$ cat config.mk
export PLATFORM = ihp-sg13g2
export DESIGN_NAME = msg_char_sequencer
export DESIGN_NICKNAME = d
export VERILOG_FILES = /design/src/rtl/msg_char_sequencer.sv
export SDC_FILE = /design/constraint.sdc
export NUM_CORES = 1
export LEC_CHECK = 0
export BUFFER_PORTS_ARGS = -buffer_cell sg13g2_buf_2
export CELL_PAD_IN_SITES_DETAIL_PLACEMENT = 1
export CELL_PAD_IN_SITES_GLOBAL_PLACEMENT = 2
export CORE_MARGIN = 20
export CORE_UTILIZATION = 36
export CTS_BUF_LIST = sg13g2_buf_16
export DETAILED_ROUTE_END_ITERATION = 16
export GPL_TIMING_DRIVEN = 0
export PLACE_DENSITY_LB_ADDON = 0.1
export SLEW_MARGIN = 20
export SYNTH_ARGS = -nofsm -noshare
export SYNTH_HDL_FRONTEND = slang
export SYNTH_SLANG_ARGS = --single-unit
$ cat constraint.sdc
create_clock -name clk -period 1.8 [get_ports clk]
set_input_delay 0.09 -clock clk [delete_from_list [all_inputs] [get_ports clk]]
set_output_delay 0.09 -clock clk [all_outputs]
set_load 0.02 [all_outputs]
$ cat src/rtl/msg_char_sequencer.sv
// msg_char_sequencer: streams one of NUM_MSG fixed ASCII messages, one
// character per accepted valid/ready beat, in one-shot or loop mode.
module msg_char_sequencer #(
  parameter int DATA_W  = 8,
  parameter int NUM_MSG = 4,
  parameter int MAX_LEN = 16,
  parameter int CNT_W   = 8,
  localparam int IDX_W  = $clog2(MAX_LEN)
) (
  input  logic              clk,
  input  logic              reset,
  input  logic              en,
  input  logic              start,
  input  logic              stop,
  input  logic [1:0]        select,
  input  logic              mode,
  input  logic              q_ready,
  output logic [DATA_W-1:0] q_out,
  output logic              q_valid,
  output logic              sof,
  output logic              eof,
  output logic [IDX_W-1:0]  char_idx,
  output logic              busy,
  output logic              msg_done,
  output logic [CNT_W-1:0]  msg_count
);

  typedef enum logic {
    ST_IDLE   = 1'b0,
    ST_STREAM = 1'b1
  } state_t;

  state_t             state_q, state_n;
  logic [1:0]         sel_q, sel_n;
  logic               mode_q, mode_n;
  logic [IDX_W-1:0]   idx_q, idx_n;
  logic               valid_q, valid_n;
  logic               done_q, done_n;
  logic [CNT_W-1:0]   count_q, count_n;
  logic [DATA_W-1:0]  q_out_q, q_out_n;
  logic               sof_q, sof_n;
  logic               eof_q, eof_n;
  logic               xfer;

  // Selects outside the populated ROM fall back to message 0.
  function automatic logic [1:0] map_sel(input logic [1:0] s);
    return (int'(s) >= NUM_MSG) ? 2'd0 : s;
  endfunction

  // Index of the final character of each message.
  function automatic logic [IDX_W-1:0] last_idx(input logic [1:0] s);
    case (int'(s))
      0:       return IDX_W'(8);  // Guatemala
      1:       return IDX_W'(6);  // Quetzal
      2:       return IDX_W'(5);  // Zacapa
      default: return IDX_W'(4);  // Tikal
    endcase
  endfunction

  // Character ROM; unused positions read as zero.
  function automatic logic [7:0] rom_char(input logic [1:0] s, input logic [IDX_W-1:0] i);
    logic [7:0] ch;
    ch = 8'h00;
    case (int'(s))
      0: case (int'(i))
           0: ch = 8'h47; 1: ch = 8'h75; 2: ch = 8'h61; 3: ch = 8'h74; 4: ch = 8'h65;
           5: ch = 8'h6D; 6: ch = 8'h61; 7: ch = 8'h6C; 8: ch = 8'h61;
           default: ch = 8'h00;
         endcase
      1: case (int'(i))
           0: ch = 8'h51; 1: ch = 8'h75; 2: ch = 8'h65; 3: ch = 8'h74; 4: ch = 8'h7A;
           5: ch = 8'h61; 6: ch = 8'h6C;
           default: ch = 8'h00;
         endcase
      2: case (int'(i))
           0: ch = 8'h5A; 1: ch = 8'h61; 2: ch = 8'h63; 3: ch = 8'h61; 4: ch = 8'h70;
           5: ch = 8'h61;
           default: ch = 8'h00;
         endcase
      default: case (int'(i))
           0: ch = 8'h54; 1: ch = 8'h69; 2: ch = 8'h6B; 3: ch = 8'h61; 4: ch = 8'h6C;
           default: ch = 8'h00;
         endcase
    endcase
    return ch;
  endfunction

  // Next-state logic: message start, character advance, boundary, abort.
  // NOTE: every variable gets a default at the top so no path can infer a latch.
  always_comb begin
    state_n = state_q;
    sel_n   = sel_q;
    mode_n  = mode_q;
    idx_n   = idx_q;
    valid_n = 1'b0;
    done_n  = 1'b0;
    count_n = count_q;
    xfer    = valid_q & q_ready;
    case (state_q)
      ST_IDLE: begin
        if (start && en && !stop) begin
          state_n = ST_STREAM;
          sel_n   = map_sel(select);
          mode_n  = mode;
          idx_n   = '0;
          valid_n = 1'b1;
        end
      end
      ST_STREAM: begin
        if (stop) begin
          state_n = ST_IDLE;
          idx_n   = '0;
        end else if (xfer && (idx_q == last_idx(sel_q))) begin
          done_n  = 1'b1;
          count_n = count_q + CNT_W'(1);
          idx_n   = '0;
          if (mode_q) begin
            sel_n   = map_sel(select);
            mode_n  = mode;
            valid_n = en;
          end else begin
            state_n = ST_IDLE;
          end
        end else if (xfer) begin
          idx_n   = idx_q + IDX_W'(1);
          valid_n = en;
        end else begin
          valid_n = en;
        end
      end
      default: state_n = ST_IDLE;
    endcase
  end

  // Registered output values derived from the next position.
  always_comb begin
    q_out_n = '0;
    if (state_n == ST_STREAM) q_out_n = DATA_W'(rom_char(sel_n, idx_n));
    sof_n = valid_n && (idx_n == '0);
    eof_n = valid_n && (idx_n == last_idx(sel_n));
  end

  // State and output registers with synchronous reset.
  // NOTE: sequential state uses non-blocking assignments so all flops update together.
  always_ff @(posedge clk) begin
    if (reset) begin
      state_q <= ST_IDLE;
      sel_q   <= 2'd0;
      mode_q  <= 1'b0;
      idx_q   <= '0;
      valid_q <= 1'b0;
      done_q  <= 1'b0;
      count_q <= '0;
      q_out_q <= '0;
      sof_q   <= 1'b0;
      eof_q   <= 1'b0;
    end else begin
      state_q <= state_n;
      sel_q   <= sel_n;
      mode_q  <= mode_n;
      idx_q   <= idx_n;
      valid_q <= valid_n;
      done_q  <= done_n;
      count_q <= count_n;
      q_out_q <= q_out_n;
      sof_q   <= sof_n;
      eof_q   <= eof_n;
    end
  end

  assign q_out     = q_out_q;
  assign q_valid   = valid_q;
  assign sof       = sof_q;
  assign eof       = eof_q;
  assign char_idx  = idx_q;
  assign busy      = (state_q == ST_STREAM);
  assign msg_done  = done_q;
  assign msg_count = count_q;

endmodule

## Word-level counts from Yosys, hierarchy flattened

Memory sizes are Yosys's and may differ from the RTL's.
Index checks and enable logic that the tools add are counted.

| storage, ports and cells | value |
|---|---|
| register bits after elaboration | 28 |
| bits in latches | 0 |
| RAM bits | 0 |
| ROM bits | 112 |
| input bits | 9 |
| output and inout port bits | 25 |
| memories | 1 |

Memories:

| memory | words | bits a word | read ports | clocked after Yosys merged registers in | write ports | line | text |
|---|---|---|---|---|---|---|---|
| (no name shown) | 16 | 7 | 1 | 0 | 0 | 65 | `0: case (int'(i))` |

| cells by class | value |
|---|---|
| $add $sub $neg | 2 |
| $mul | 0 |
| div/mod/pow operators | 0 |
| magnitude comparators | 0 |
| equal/unequal tests | 15 |
| shift operators | 0 |
| muxes and demuxes | 33 |
| bitwise gates (word level) | 4 |
| reduce and logical (&&, ||, !) cells | 14 |

Operators with widths:

| kind | count |
|---|---|
| 7-bit one-hot mux with 7 select lines | 1 |
| 7-bit one-hot mux with 5 select lines | 1 |
| 7-bit one-hot mux with 4 select lines | 1 |
| 4-bit two-way mux | 6 |
| 4-bit one-hot mux with 3 select lines | 2 |
| 8-bit one-hot mux with 3 select lines | 1 |
| 4-bit by 3-bit == test with 1-bit output, second input constant | 3 |
| 1-bit two-way mux | 12 |
| 8-bit by 1-bit adder with 8-bit output, second input constant | 1 |
| 4-bit by 2-bit == test with 1-bit output, second input constant | 2 |
| 4-bit == test | 2 |
| 2-bit two-way mux | 4 |
| 4-bit one-hot mux with 2 select lines | 1 |
| 1-bit one-hot mux with 2 select lines | 3 |
| 3-bit AND reduction | 2 |
| 3-bit OR reduction | 2 |
| 1-bit logical AND | 5 |
| 4-bit by 1-bit adder with 4-bit output, second input constant | 1 |
| 2-bit by 1-bit == test with 1-bit output, second input constant | 2 |
| 2-bit == test, second input constant | 2 |
| 4-bit by 1-bit == test with 1-bit output, second input constant | 1 |
| 2-bit zero test | 2 |
| 4-bit zero test | 1 |
| 2-bit != test, second input constant | 2 |
| 6 further kinds | 8 |

## Depth between registers and ports, before layout

Gate-level depths: netlist (run 1).

| depth | value |
|---|---|
| depth in word-level cells | 13 |
| gate-level depth with buffers | 10 |
| depth with buffers taken out | 8 |

## Worst setup path before layout (run 1)

Ideal clock, no wire load.

| timing path | value |
|---|---|
| path type | flip-flop to flip-flop |
| start point | register idx_q[2] (netlist: char_idx[2]) |
| end point | register q_out_q[3] (netlist: q_out[3]) |
| library setup time | 121 ps |
| data arrival time | 1530 ps |
| setup slack | 148 ps |
| cell stages (with the launch flop) | 10 |
| buffers on the path | 1 |
| period minus slack after synthesis | 1652 ps |
| cell sequence | dfrbpq_1 > nor2b_2 > a221oi_1 > nor4_1 > a21oi_2 > mux2_1 > buf_4 > xnor2_1 > mux2_1 > nand2b_1 |

| on the way | value |
|---|---|
| longest elaborated chain between the ends | 9 |
| elaborated cells between the ends (all ways) | 32 |
| classes of those cells | add/sub (1); eq/ne (9); mux (15); bitwise (1); reduce/logical (5); memory (1) |

Ends and longest elaborated chain:

| element | line | text |
|---|---|---|
| start: declaration | 36 | `logic [IDX_W-1:0] idx_q, idx_n;` |
| start signal: assignment | 161 | `idx_q <= idx_n;` |
| 4-bit by 1-bit adder with 4-bit output / 4-bit == test (equally long branches) | 125, 113 |  |
| 4-bit two-way mux / 1-bit logical AND (equally long branches) | 124, 113 |  |
| 4-bit two-way mux | 113 | `end else if (xfer && (idx_q == last_idx(sel_q))) begin` |
| 4-bit two-way mux | 110 | `if (stop) begin` |
| 4-bit one-hot mux with 2 select lines | 99 | `case (state_q)` |
| 4-bit by 2-bit == test with 1-bit output (tied with other cells) | 70, 75, 80 |  |
| 3-bit OR reduction (no line) | - |  |
| 7-bit one-hot mux with 4 select lines | 75 | `2: case (int'(i))` |
| 8-bit one-hot mux with 3 select lines | 64 | `case (int'(s))` |
| end signal: assignment | 165 | `q_out_q <= q_out_n;` |
| end: declaration | 40 | `logic [DATA_W-1:0] q_out_q, q_out_n;` |

Parallel ways exist; a longest one is shown, timed or not.
A chain may end at the register's enable or synchronous reset.

## Worst setup path after layout (run 1)

| timing path | value |
|---|---|
| start point | register idx_q[2] (netlist: char_idx[2]) |
| end point | register eof_q (netlist: eof) |

| on the way | value |
|---|---|
| longest elaborated chain between the ends | 9 |
| elaborated cells between the ends (all ways) | 20 |
| classes of those cells | add/sub (1); eq/ne (4); mux (12); reduce/logical (3) |

Ends and longest elaborated chain:

| element | line | text |
|---|---|---|
| 4-bit == test | 113 |  |
| 1-bit logical AND | 113 |  |
| 2-bit two-way mux | 113 |  |
| 2-bit two-way mux | 110 |  |
| 2-bit one-hot mux with 2 select lines | 99 |  |
| 2-bit == test (tied with other cells) | 52 | `case (int'(s))` |
| 4-bit one-hot mux with 3 select lines | 52 |  |
| 4-bit == test | 140 | `eof_n = valid_n && (idx_n == last_idx(sel_n));` |
| 1-bit logical AND (*) | 140 |  |
| end signal: assignment | 167 | `eof_q <= eof_n;` |
| end: declaration | 42 | `logic eof_q, eof_n;` |

Every way passes the cells marked *; elsewhere a longest branch is shown, timed or not.

==> results.toml, run 1 <==
[grt]
antenna_found_initial = 0
grt_first_pass_wirelength_mm = 10.7
gr-total-overflow = 0
track_usage_pct = 5.41
grt_start_max_net_pins = 9
grt_pass1_vias = 1693

[synth]
ys.warnings.count = 1
yosysUniqueCellTypes = 36
netlist_area_sq_um = 3070
synth.largest_area_cell = "sg13g2_dfrbpq_1"
synth.avg_cell_area_sq_um = 15.0
synth_largest_type_area_fraction_pct = 43.1
synth_seq_area_share_pct = 43.1
postSynthRegisterBits = 27
synth.cells.most_frequent = "27 x sg13g2_dfrbpq_1, 27 x sg13g2_nor2_1, 22 x sg13g2_nand2_1"
synth_top_flop_cell = "sg13g2_dfrbpq_1"
synth_cells = 204
ys_top_cells_by_area = "sg13g2_dfrbpq_1 43%, sg13g2_nor2_1 6.4%, sg13g2_nand2_1 5.2%"

[floorplan]
die_area_sq_um = 17500
floorplan.die.height_microns = 132
placement_rows = 23
die_width_microns = 132
initial_utilization_pct = 38.5
boundaryPins = 34
core_region_area_sq_um = 7970
nWellTaps = 0

[cts]
cts_buffers = 5
cts-root-to-sink-buffers = 2
h_tree_depth = 2
tritoncts = "built"
cts_hold_buffers = 0
cts.sinks = 27
cts_root_buf = "sg13g2_buf_16"
clk_pin_slew_worst_paths_ns = 0.02
clk-insertion-delay-late_ns = 0.14

[layout]
layout-drive-gt1-share_pct = 23.7
syn_to_final_growth_pct = 34.0
fin_area_sq_um = 4110
antenna_cells = 0
finalNetCount = 310

[pwr]
vdd_drop_max_mv = 1.86
p_leak_nw = 228
power_per_cell_area_nw_per_um2 = 365

[detailed_routing]
first_pass_iters = 4
route.detailed.vias_per_inst = 5.58
wire_per_inst_microns = 23.6
drt-total-wl_mm = 7.09
num_vias = 1673
antenna_left = 0
post-route-drc-count = 0
drt_first_iter_violations = 48

[placed_design]
globalplace.congestion = 0.484
placed_area_sq_um = 3600
dpl.hpwl_mm = 5.33
port-buffer-count = 31

[worst_hold_path]
min_to = "msg_done"
worstHoldPathType = "input port to flop"
hold_sp = "reset"
min_delay_path_depth = 2

[sta]
max_fanout_violation_count = 0
final_number_of_max_transition_violations = 0
setup_total_negative_slack_ns = 0
fin_worst_skew_ns = 0.00108
final_period_minus_worst_setup_slack_ns = 1.75
rsz0062_at_grt = "yes"
worst_slew_margin_rel_pct = 90.5
fin_crit_sh_pct = 97.0
achievable-frequency_ghz = 0.573
setup_viol = 0
worst_slew_pin_slew_ns = 0.238
final-hold-violation-count = 0

[critical_path]
reg2reg_slack_ns = 0.05
path_class = "flop to flop"
critical_path.max_fanout = 7
worstReg2RegStart = "char_idx[2]"
cp_cell_sequence = "nor2b_2 > a221oi_1 > buf_2 > nor4_2 > a21oi_2 > buf_2 > mux2_2 > mux2_1 > nand3b_1 > a221oi_1"
critPathRequiredTime_ns = 1.79
critical-path-max-stage-delay_ns = 0.19
critPathLaunchType = "flop"
regToRegEndpoint = "eof"
worst-r2r-cell-count = 10
crit_path_top_delay_cell = "sg13g2_dfrbpq_2"
critPathCaptureType = "flop"
worstPathArrival_ns = 1.74

[run_status]
status = "complete, no violations"

[flow_run]
cap_viol_max_count = 0
==> where the power goes <==
part | total, mW | switching [mW] | internal (mW)
sequential | 0.830 | 0.00294 | 0.827
combinational | 0.0873 | 0.0528 | 0.0345
clock | 0.581 | 0.175 | 0.406
==> registers in the layout, indices dropped and copies added (netlist names) <==
signal and count:
eof 1, msg_count 8, sel_q 2, mode_q 1
q_out 7, msg_done 1, busy 1, q_valid 1
char_idx 4, sof 1
==> layout by cell type (no fill, tap or decap), types with 5 or more instances in the layout <==
| master | instances |
|---|---|
| sg13g2_tiehi | 27 |
| sg13g2_a21oi_1 | 10 |
| sg13g2_xor2_1 | 5 |
| sg13g2_buf_1 | 25 |
| sg13g2_nand2_1 | 22 |
| sg13g2_nor3_1 | 7 |
| sg13g2_o21ai_1 | 8 |
| sg13g2_buf_16 | 5 |
| sg13g2_inv_1 | 10 |
| sg13g2_nor2b_1 | 6 |
| sg13g2_xnor2_1 | 5 |
| sg13g2_nor4_1 | 6 |
| sg13g2_a21o_1 | 5 |
| sg13g2_nand2b_1 | 5 |
| sg13g2_mux2_1 | 5 |
| sg13g2_buf_2 | 44 |
| sg13g2_dfrbpq_1 | 23 |
| sg13g2_nand3_1 | 5 |
| sg13g2_nor2_1 | 26 |
| sg13g2_a22oi_1 | 6 |
| sg13g2_a221oi_1 | 5 |
==> area by class of cell <==
class | count | area [sq um]
buffer | 9 | 76.2
clock buffer | 5 | 227
clock inverter | 1 | 5.44
fill | 591 | 3860
inverter | 9 | 49.0
multi-input combinational | 157 | 1650
sequential | 27 | 1330
tie | 28 | 203
timing repair buffer | 64 | 572
==> worst max-delay path, delay by kind of cell (launching register included) <==
kind	cells	cell delay [ns]
flip-flops	1	0.19
AO/OA/AOI/OAI	3	0.40
buffers and inverters	2	0.24
AND/OR/NAND/NOR	3	0.42
multiplexers	2	0.36
==> how the worst max path moves through the flow <==
stage,startpoint,endpoint,slack [ns],depth (start not counted)
after global placement,char_idx[1],q_out[3],-0.11,8
final,char_idx[2],eof,0.05,10
after detailed placement,char_idx[1],q_out[3],-0.28,11
after floorplan,char_idx[2],q_out[3],0.15,9
after CTS,char_idx[1],eof,0.0003,10
after global routing,char_idx[1],q_out[3],-0.08,12
==> cells by family (layout without fill, tap and decap cells) <==
family                    count (synthesis)  count (layout)  synth area share [%]
AOI/OAI and AO/OA                        35              35                  12.4
DFF                                      27              27                  43.1
and+or+nand+nor                         105             105                  31.0
muxes                                     7               7                  4.20
buffers and inverters                    18              88                  4.08
other                                     2              28                 0.473
xor gates and xnor gates                 10              10                  4.73
==> stage by stage <==
stage / hold slack (ns) / total power [mW] / worst slack [ns] / cells / utilization [%]
floorplan: 0.188 / 0.886 / 0.148 / 230 / -
global placement: 0.299 / 0.910 / -0.107 / 261 / 44.4
detailed placement: 0.280 / 0.913 / -0.278 / 270 / 45.2
CTS: 0.130 / 1.50 / 0.000277 / 285 / 49.2
global route: 0.142 / 1.53 / -0.0815 / 300 / 51.5
finish: 0.129 / 1.50 / 0.0538 / 300 / 51.5
==> per-layer routing <==
layer	track usage, %	vias to the layer above	wire length (microns)
Metal5	0	-	0
Metal4	0	0	270
Metal3	8.86	39	3050
Metal2	13.3	738	3770
Metal1	-	896	-
==> what timing repair did <==
action,4_1_cts,5_1_grt
gates cloned,0,0
setup endpoints to repair,8,10
gates resized for setup,6,16
pin swaps,4,6
setup buffers,9,15
Power figures use the tool's default switching activity.
==> run 2: changes to the inputs <==
RECOVER_POWER = 50   (was default)
==> results.toml, run 2 (synthesized netlist as in run 1, its figures left out) <==
[run_status]
status = "complete, no violations"

[layout]
finalNetCount = 310
layoutNonFillerInstCount = 300
layout-drive-gt1-share_pct = 20.3
antenna_cells = 0
most-common-layout-cells = "35 x sg13g2_buf_1, 34 x sg13g2_buf_2, 27 x sg13g2_tiehi, 26 x sg13g2_nor2_1, 23 x sg13g2_dfrbpq_1"
syn_to_final_growth_pct = 33.4
largest_register_ff_count = 8
fin_area_sq_um = 4090
final.fill_count = 586
layout.cells.most_common = "sg13g2_buf_1"

[floorplan]
die_area_sq_um = 17500
floorplan.die.height_microns = 132
nWellTaps = 0
boundaryPins = 34
placement_rows = 23
initial_utilization_pct = 38.5
die_width_microns = 132
core_region_area_sq_um = 7970

[cts]
cts_buffers = 5
clk-insertion-delay-late_ns = 0.14
cts_root_buf = "sg13g2_buf_16"
h_tree_depth = 2
cts-root-to-sink-buffers = 2
tritoncts = "built"
clk_pin_slew_worst_paths_ns = 0.02
cts.sinks = 27

[sta]
fin_worst_skew_ns = 0.00119
setup_slack_ns = 0.0550
rsz0062_at_grt = "yes"
final_period_minus_worst_setup_slack_ns = 1.75
setup_viol = 0
fin_worst_hold_slack_ns = 0.129
achievable-frequency_ghz = 0.573
worst_slew_margin_rel_pct = 90.3
max_fanout_violation_count = 0
fin_crit_sh_pct = 96.9
final-hold-violation-count = 0
final_number_of_max_transition_violations = 0
worst_slew_pin_slew_ns = 0.243

[detailed_routing]
wire_per_inst_microns = 23.6
drt_first_iter_violations = 44
first_pass_iters = 4
drt-total-wl_mm = 7.07
num_vias = 1668
dr_wl_metal3_mm = 3.04
metal2_length_mm = 3.77
post-route-drc-count = 0
route.detailed.vias_per_inst = 5.56
metal4RoutedLength_microns = 259
antenna_left = 0

[grt]
track_usage_pct = 5.41
grt_start_max_net_pins = 9
grt_pass1_vias = 1693
gr-total-overflow = 0
antenna_found_initial = 0
grt_first_pass_wirelength_mm = 10.7

[critical_path]
critPathLaunchType = "flop"
worstPathArrival_ns = 1.76
critPathRequiredTime_ns = 1.82
critical_path.startpoint = "char_idx[2]"
crit_path_top_delay_cell = "sg13g2_dfrbpq_2"
critical_path.max_fanout = 7
worstReg2RegStart = "char_idx[2]"
critical-path-max-stage-delay_ns = 0.19
critPathCaptureType = "flop"
path_class = "flop to flop"
cp_cell_sequence = "nor2b_2 > a221oi_1 > buf_2 > nor4_2 > a21oi_2 > buf_2 > mux2_2 > buf_1 > nor4_2 > mux2_1 > nand2b_1"

[placed_design]
port-buffer-count = 31
placed_area_sq_um = 3600
dpl.hpwl_mm = 5.33
post-place-cells = 270
globalplace.congestion = 0.484
place_ws_ns = -0.278

[worst_hold_path]
hold_sp = "reset"
worstHoldPathType = "input port to flop"

[pwr]
power_per_cell_area_nw_per_um2 = 366
vdd_drop_max_mv = 1.86
p_leak_nw = 229

[flow_run]
cap_viol_max_count = 0
[run 2: cell count changes in the layout (fill, tap and decap cells not counted)]
| cell | before | now |
|---|---|---|
| sg13g2_buf_2 | 44 | 34 |
| sg13g2_buf_1 | 25 | 35 |
[run 2: repair_timing]
action,4_1_cts,5_1_grt
hold buffers,0,0
resized for setup,6,16
gates cloned,0,0
hold endpoints to repair,0,0
pin swaps,4,6
setup endpoints to repair,8,10
setup buffers,9,15
[run 2: final cells by class]
cell class	count	area, sq um	share of cell area, %
clock inverter	1	5.44	0.133
sequential	27	1330	32.5
multi-input combinational	157	1650	40.2
clock buffer	5	227	5.55
timing repair buffer	64	553	13.5
tie	28	203	4.97
inverter	9	49.0	1.20
buffer	9	76.2	1.86
[run 2: path summary, 6_finish.rpt]
| path | to | slack (ns) | cells past startpoint |
|---|---|---|---|
| hold / removal | msg_done | 0.13 | 2 |
| setup / recovery | q_out[3] | 0.05 | 11 |
| setup reg to reg | q_out[3] | 0.05 | 11 |
| hold reg to reg | mode_q | 0.31 | 2 |
[run 2: worst max-delay path: cells and delay by family, from the launching register on]
| kind | cells | cell delay (ns) |
|---|---|---|
| flip-flops | 1 | 0.19 |
| buffers and inverters | 3 | 0.34 |
| AND/OR/NAND/NOR | 4 | 0.53 |
| multiplexers | 2 | 0.32 |
| AO/OA/AOI/OAI | 2 | 0.25 |
[run 2: where the power goes]
part | switching (mW) | internal [mW] | total (mW)
Sequential | 0.00289 | 0.827 | 0.829
Clock | 0.175 | 0.406 | 0.581
Combinational | 0.0526 | 0.0333 | 0.0859
[run 2: metrics by stage]
stage          TNS, ns  utilization, %  total power, mW
2_1_floorplan        0               -            0.886
3_3_place_gp    -0.205            44.4            0.910
3_5_place_dp     -1.18            45.2            0.913
4_1_cts              0            49.2             1.50
5_1_grt         -0.185            51.3             1.53
6_report             0            51.3             1.50
[run 2: routing by layer]
| layer | track usage, % | up-vias | part of all wire (%) |
|---|---|---|---|
| Metal1 | - | 896 | - |
| Metal2 | 13.3 | 736 | 53 |
| Metal3 | 8.86 | 36 | 43 |
| Metal4 | 0 | 0 | 3.7 |
| Metal5 | 0 | - | 0 |
==> run 3: changes to the inputs <==
PLACE_DENSITY = 0.91   (was default)
PLACE_DENSITY_LB_ADDON = default   (was 0.1)
==> results.toml, run 3 (synthesized netlist as in run 1, its figures left out) <==
[sta]
setup_viol = 0
fin_crit_sh_pct = 97.4
fin_worst_skew_ns = 0.00298
worst_slew_pin_slew_ns = 0.348
achievable-frequency_ghz = 0.571
max_fanout_violation_count = 0
final_number_of_max_transition_violations = 0
worst_slew_margin_rel_pct = 86.1
final_period_minus_worst_setup_slack_ns = 1.75
final-hold-violation-count = 0

[detailed_routing]
num_vias = 1735
drt_first_iter_violations = 88
route.detailed.vias_per_inst = 5.75
first_pass_iters = 4
wire_per_inst_microns = 24.3
post-route-drc-count = 0
antenna_left = 0
drt-total-wl_mm = 7.35

[grt]
track_usage_pct = 5.65
gr-total-overflow = 0
grt_pass1_vias = 1728
grt_first_pass_wirelength_mm = 11.1
grt_start_max_net_pins = 9
antenna_found_initial = 0

[critical_path]
critPathCaptureType = "flop"
path_class = "flop to flop"
worstPathArrival_ns = 1.76
worst-r2r-cell-count = 11
critPathLaunchType = "flop"
critical_path.max_fanout = 6
critPathRequiredTime_ns = 1.81

[run_status]
status = "complete, no violations"

[placed_design]
dpl.hpwl_mm = 5.21
port-buffer-count = 31
globalplace.congestion = 0.481
placed_area_sq_um = 3600

[cts]
tritoncts = "built"
cts_buffers = 5
cts_root_buf = "sg13g2_buf_16"
h_tree_depth = 2
cts-root-to-sink-buffers = 2
clk-insertion-delay-late_ns = 0.14
cts_hold_buffers = 0
cts.sinks = 27
clk_pin_slew_worst_paths_ns = 0.02

[floorplan]
floorplan.die.height_microns = 132
initial_utilization_pct = 38.5
core_region_area_sq_um = 7970
placement_rows = 23
nWellTaps = 0
die_area_sq_um = 17500
boundaryPins = 34
die_width_microns = 132

[worst_hold_path]
worstHoldPathType = "input port to flop"
min_delay_path_depth = 2

[pwr]
vdd_drop_max_mv = 4.22
p_leak_nw = 230
finalPower_mw = 1.51
power_per_cell_area_nw_per_um2 = 368

[layout]
layout.cells.most_common = "sg13g2_buf_1"
layout-drive-gt1-share_pct = 15.6
fin_area_sq_um = 4090
antenna_cells = 0
finalNetCount = 312
largest_register_ff_count = 8
final.fill_count = 583
most-common-layout-cells = "49 x sg13g2_buf_1, 27 x sg13g2_tiehi, 26 x sg13g2_nor2_1, 25 x sg13g2_dfrbpq_1"
syn_to_final_growth_pct = 33.4

[flow_run]
cap_viol_max_count = 0
-- run 3: changes by cell type in the layout (fill, tap and decap cells not counted), moves of 2 or more --
cell             previous run  this run
sg13g2_buf_1               35        49
sg13g2_dfrbpq_1            23        25
sg13g2_buf_2               34        22
sg13g2_dfrbpq_2             4         2
sg13g2_buf_8                1         3
sg13g2_buf_4                3         1
-- run 3: per-stage QoR --
| stage | worst slack, ns | hold slack (ns) | instances | util (%) | setup TNS (ns) |
|---|---|---|---|---|---|
| global route | -0.0785 | 0.112 | 302 | 51.3 | -0.286 |
| floorplan | 0.148 | 0.188 | 230 | - | 0 |
| global placement | -0.0849 | 0.298 | 261 | 44.4 | -0.127 |
| detailed placement | -0.264 | 0.264 | 270 | 45.2 | -1.17 |
| CTS | 0.00454 | 0.114 | 286 | 49.3 | 0 |
| finish | 0.0477 | 0.112 | 302 | 51.3 | 0 |
-- run 3: power breakdown --
part / switching (mW) / internal, mW
clock network: 0.179 / 0.406
registers: 0.00290 / 0.826
logic: 0.0541 / 0.0364
-- run 3: what timing repair did --
| item | in CTS | in global routing |
|---|---|---|
| gates cloned | 0 | 0 |
| gates resized for setup | 5 | 15 |
| setup endpoints to repair | 8 | 10 |
| setup buffers | 10 | 17 |
| pin swaps | 6 | 6 |
-- run 3: routing by layer --
layer	vias up	wire (microns)	GRT usage, %
Metal5	-	0	0
Metal4	0	286	0
Metal3	46	3050	8.54
Metal2	785	4010	14.9
Metal1	904	-	-
-- run 3: critical path, stage by stage (launching register included) --
cell	delay (ns)
sg13g2_dfrbpq_1	0.24
sg13g2_nor2b_2	0.17
sg13g2_a221oi_1	0.08
sg13g2_buf_2	0.11
sg13g2_nor4_2	0.16
sg13g2_a21oi_2	0.15
sg13g2_buf_1	0.11
sg13g2_mux2_2	0.18
sg13g2_nor2_2	0.09
sg13g2_buf_1	0.08
sg13g2_or4_1	0.18
sg13g2_a21oi_1	0.08
-- run 3: cell type report --
class                           count  area, sq um  area share, %
Buffer                              8         68.9           1.69
Clock buffer                        5          227           5.55
Clock inverter                      1         5.44          0.133
Inverter                            9         49.0           1.20
Multi-Input combinational cell    157         1640           40.1
Sequential cell                    27         1330           32.4
Tie cell                           28          203           4.97
Timing Repair Buffer               67          572           14.0
-- run 3: final timing paths --
path	from	endpoint	slack, ns
max	char_idx[3]	q_out[4]	0.05
min	reset	msg_done	0.11
max reg2reg	char_idx[3]	q_out[4]	0.05
min reg2reg	mode_q	mode_q	0.31
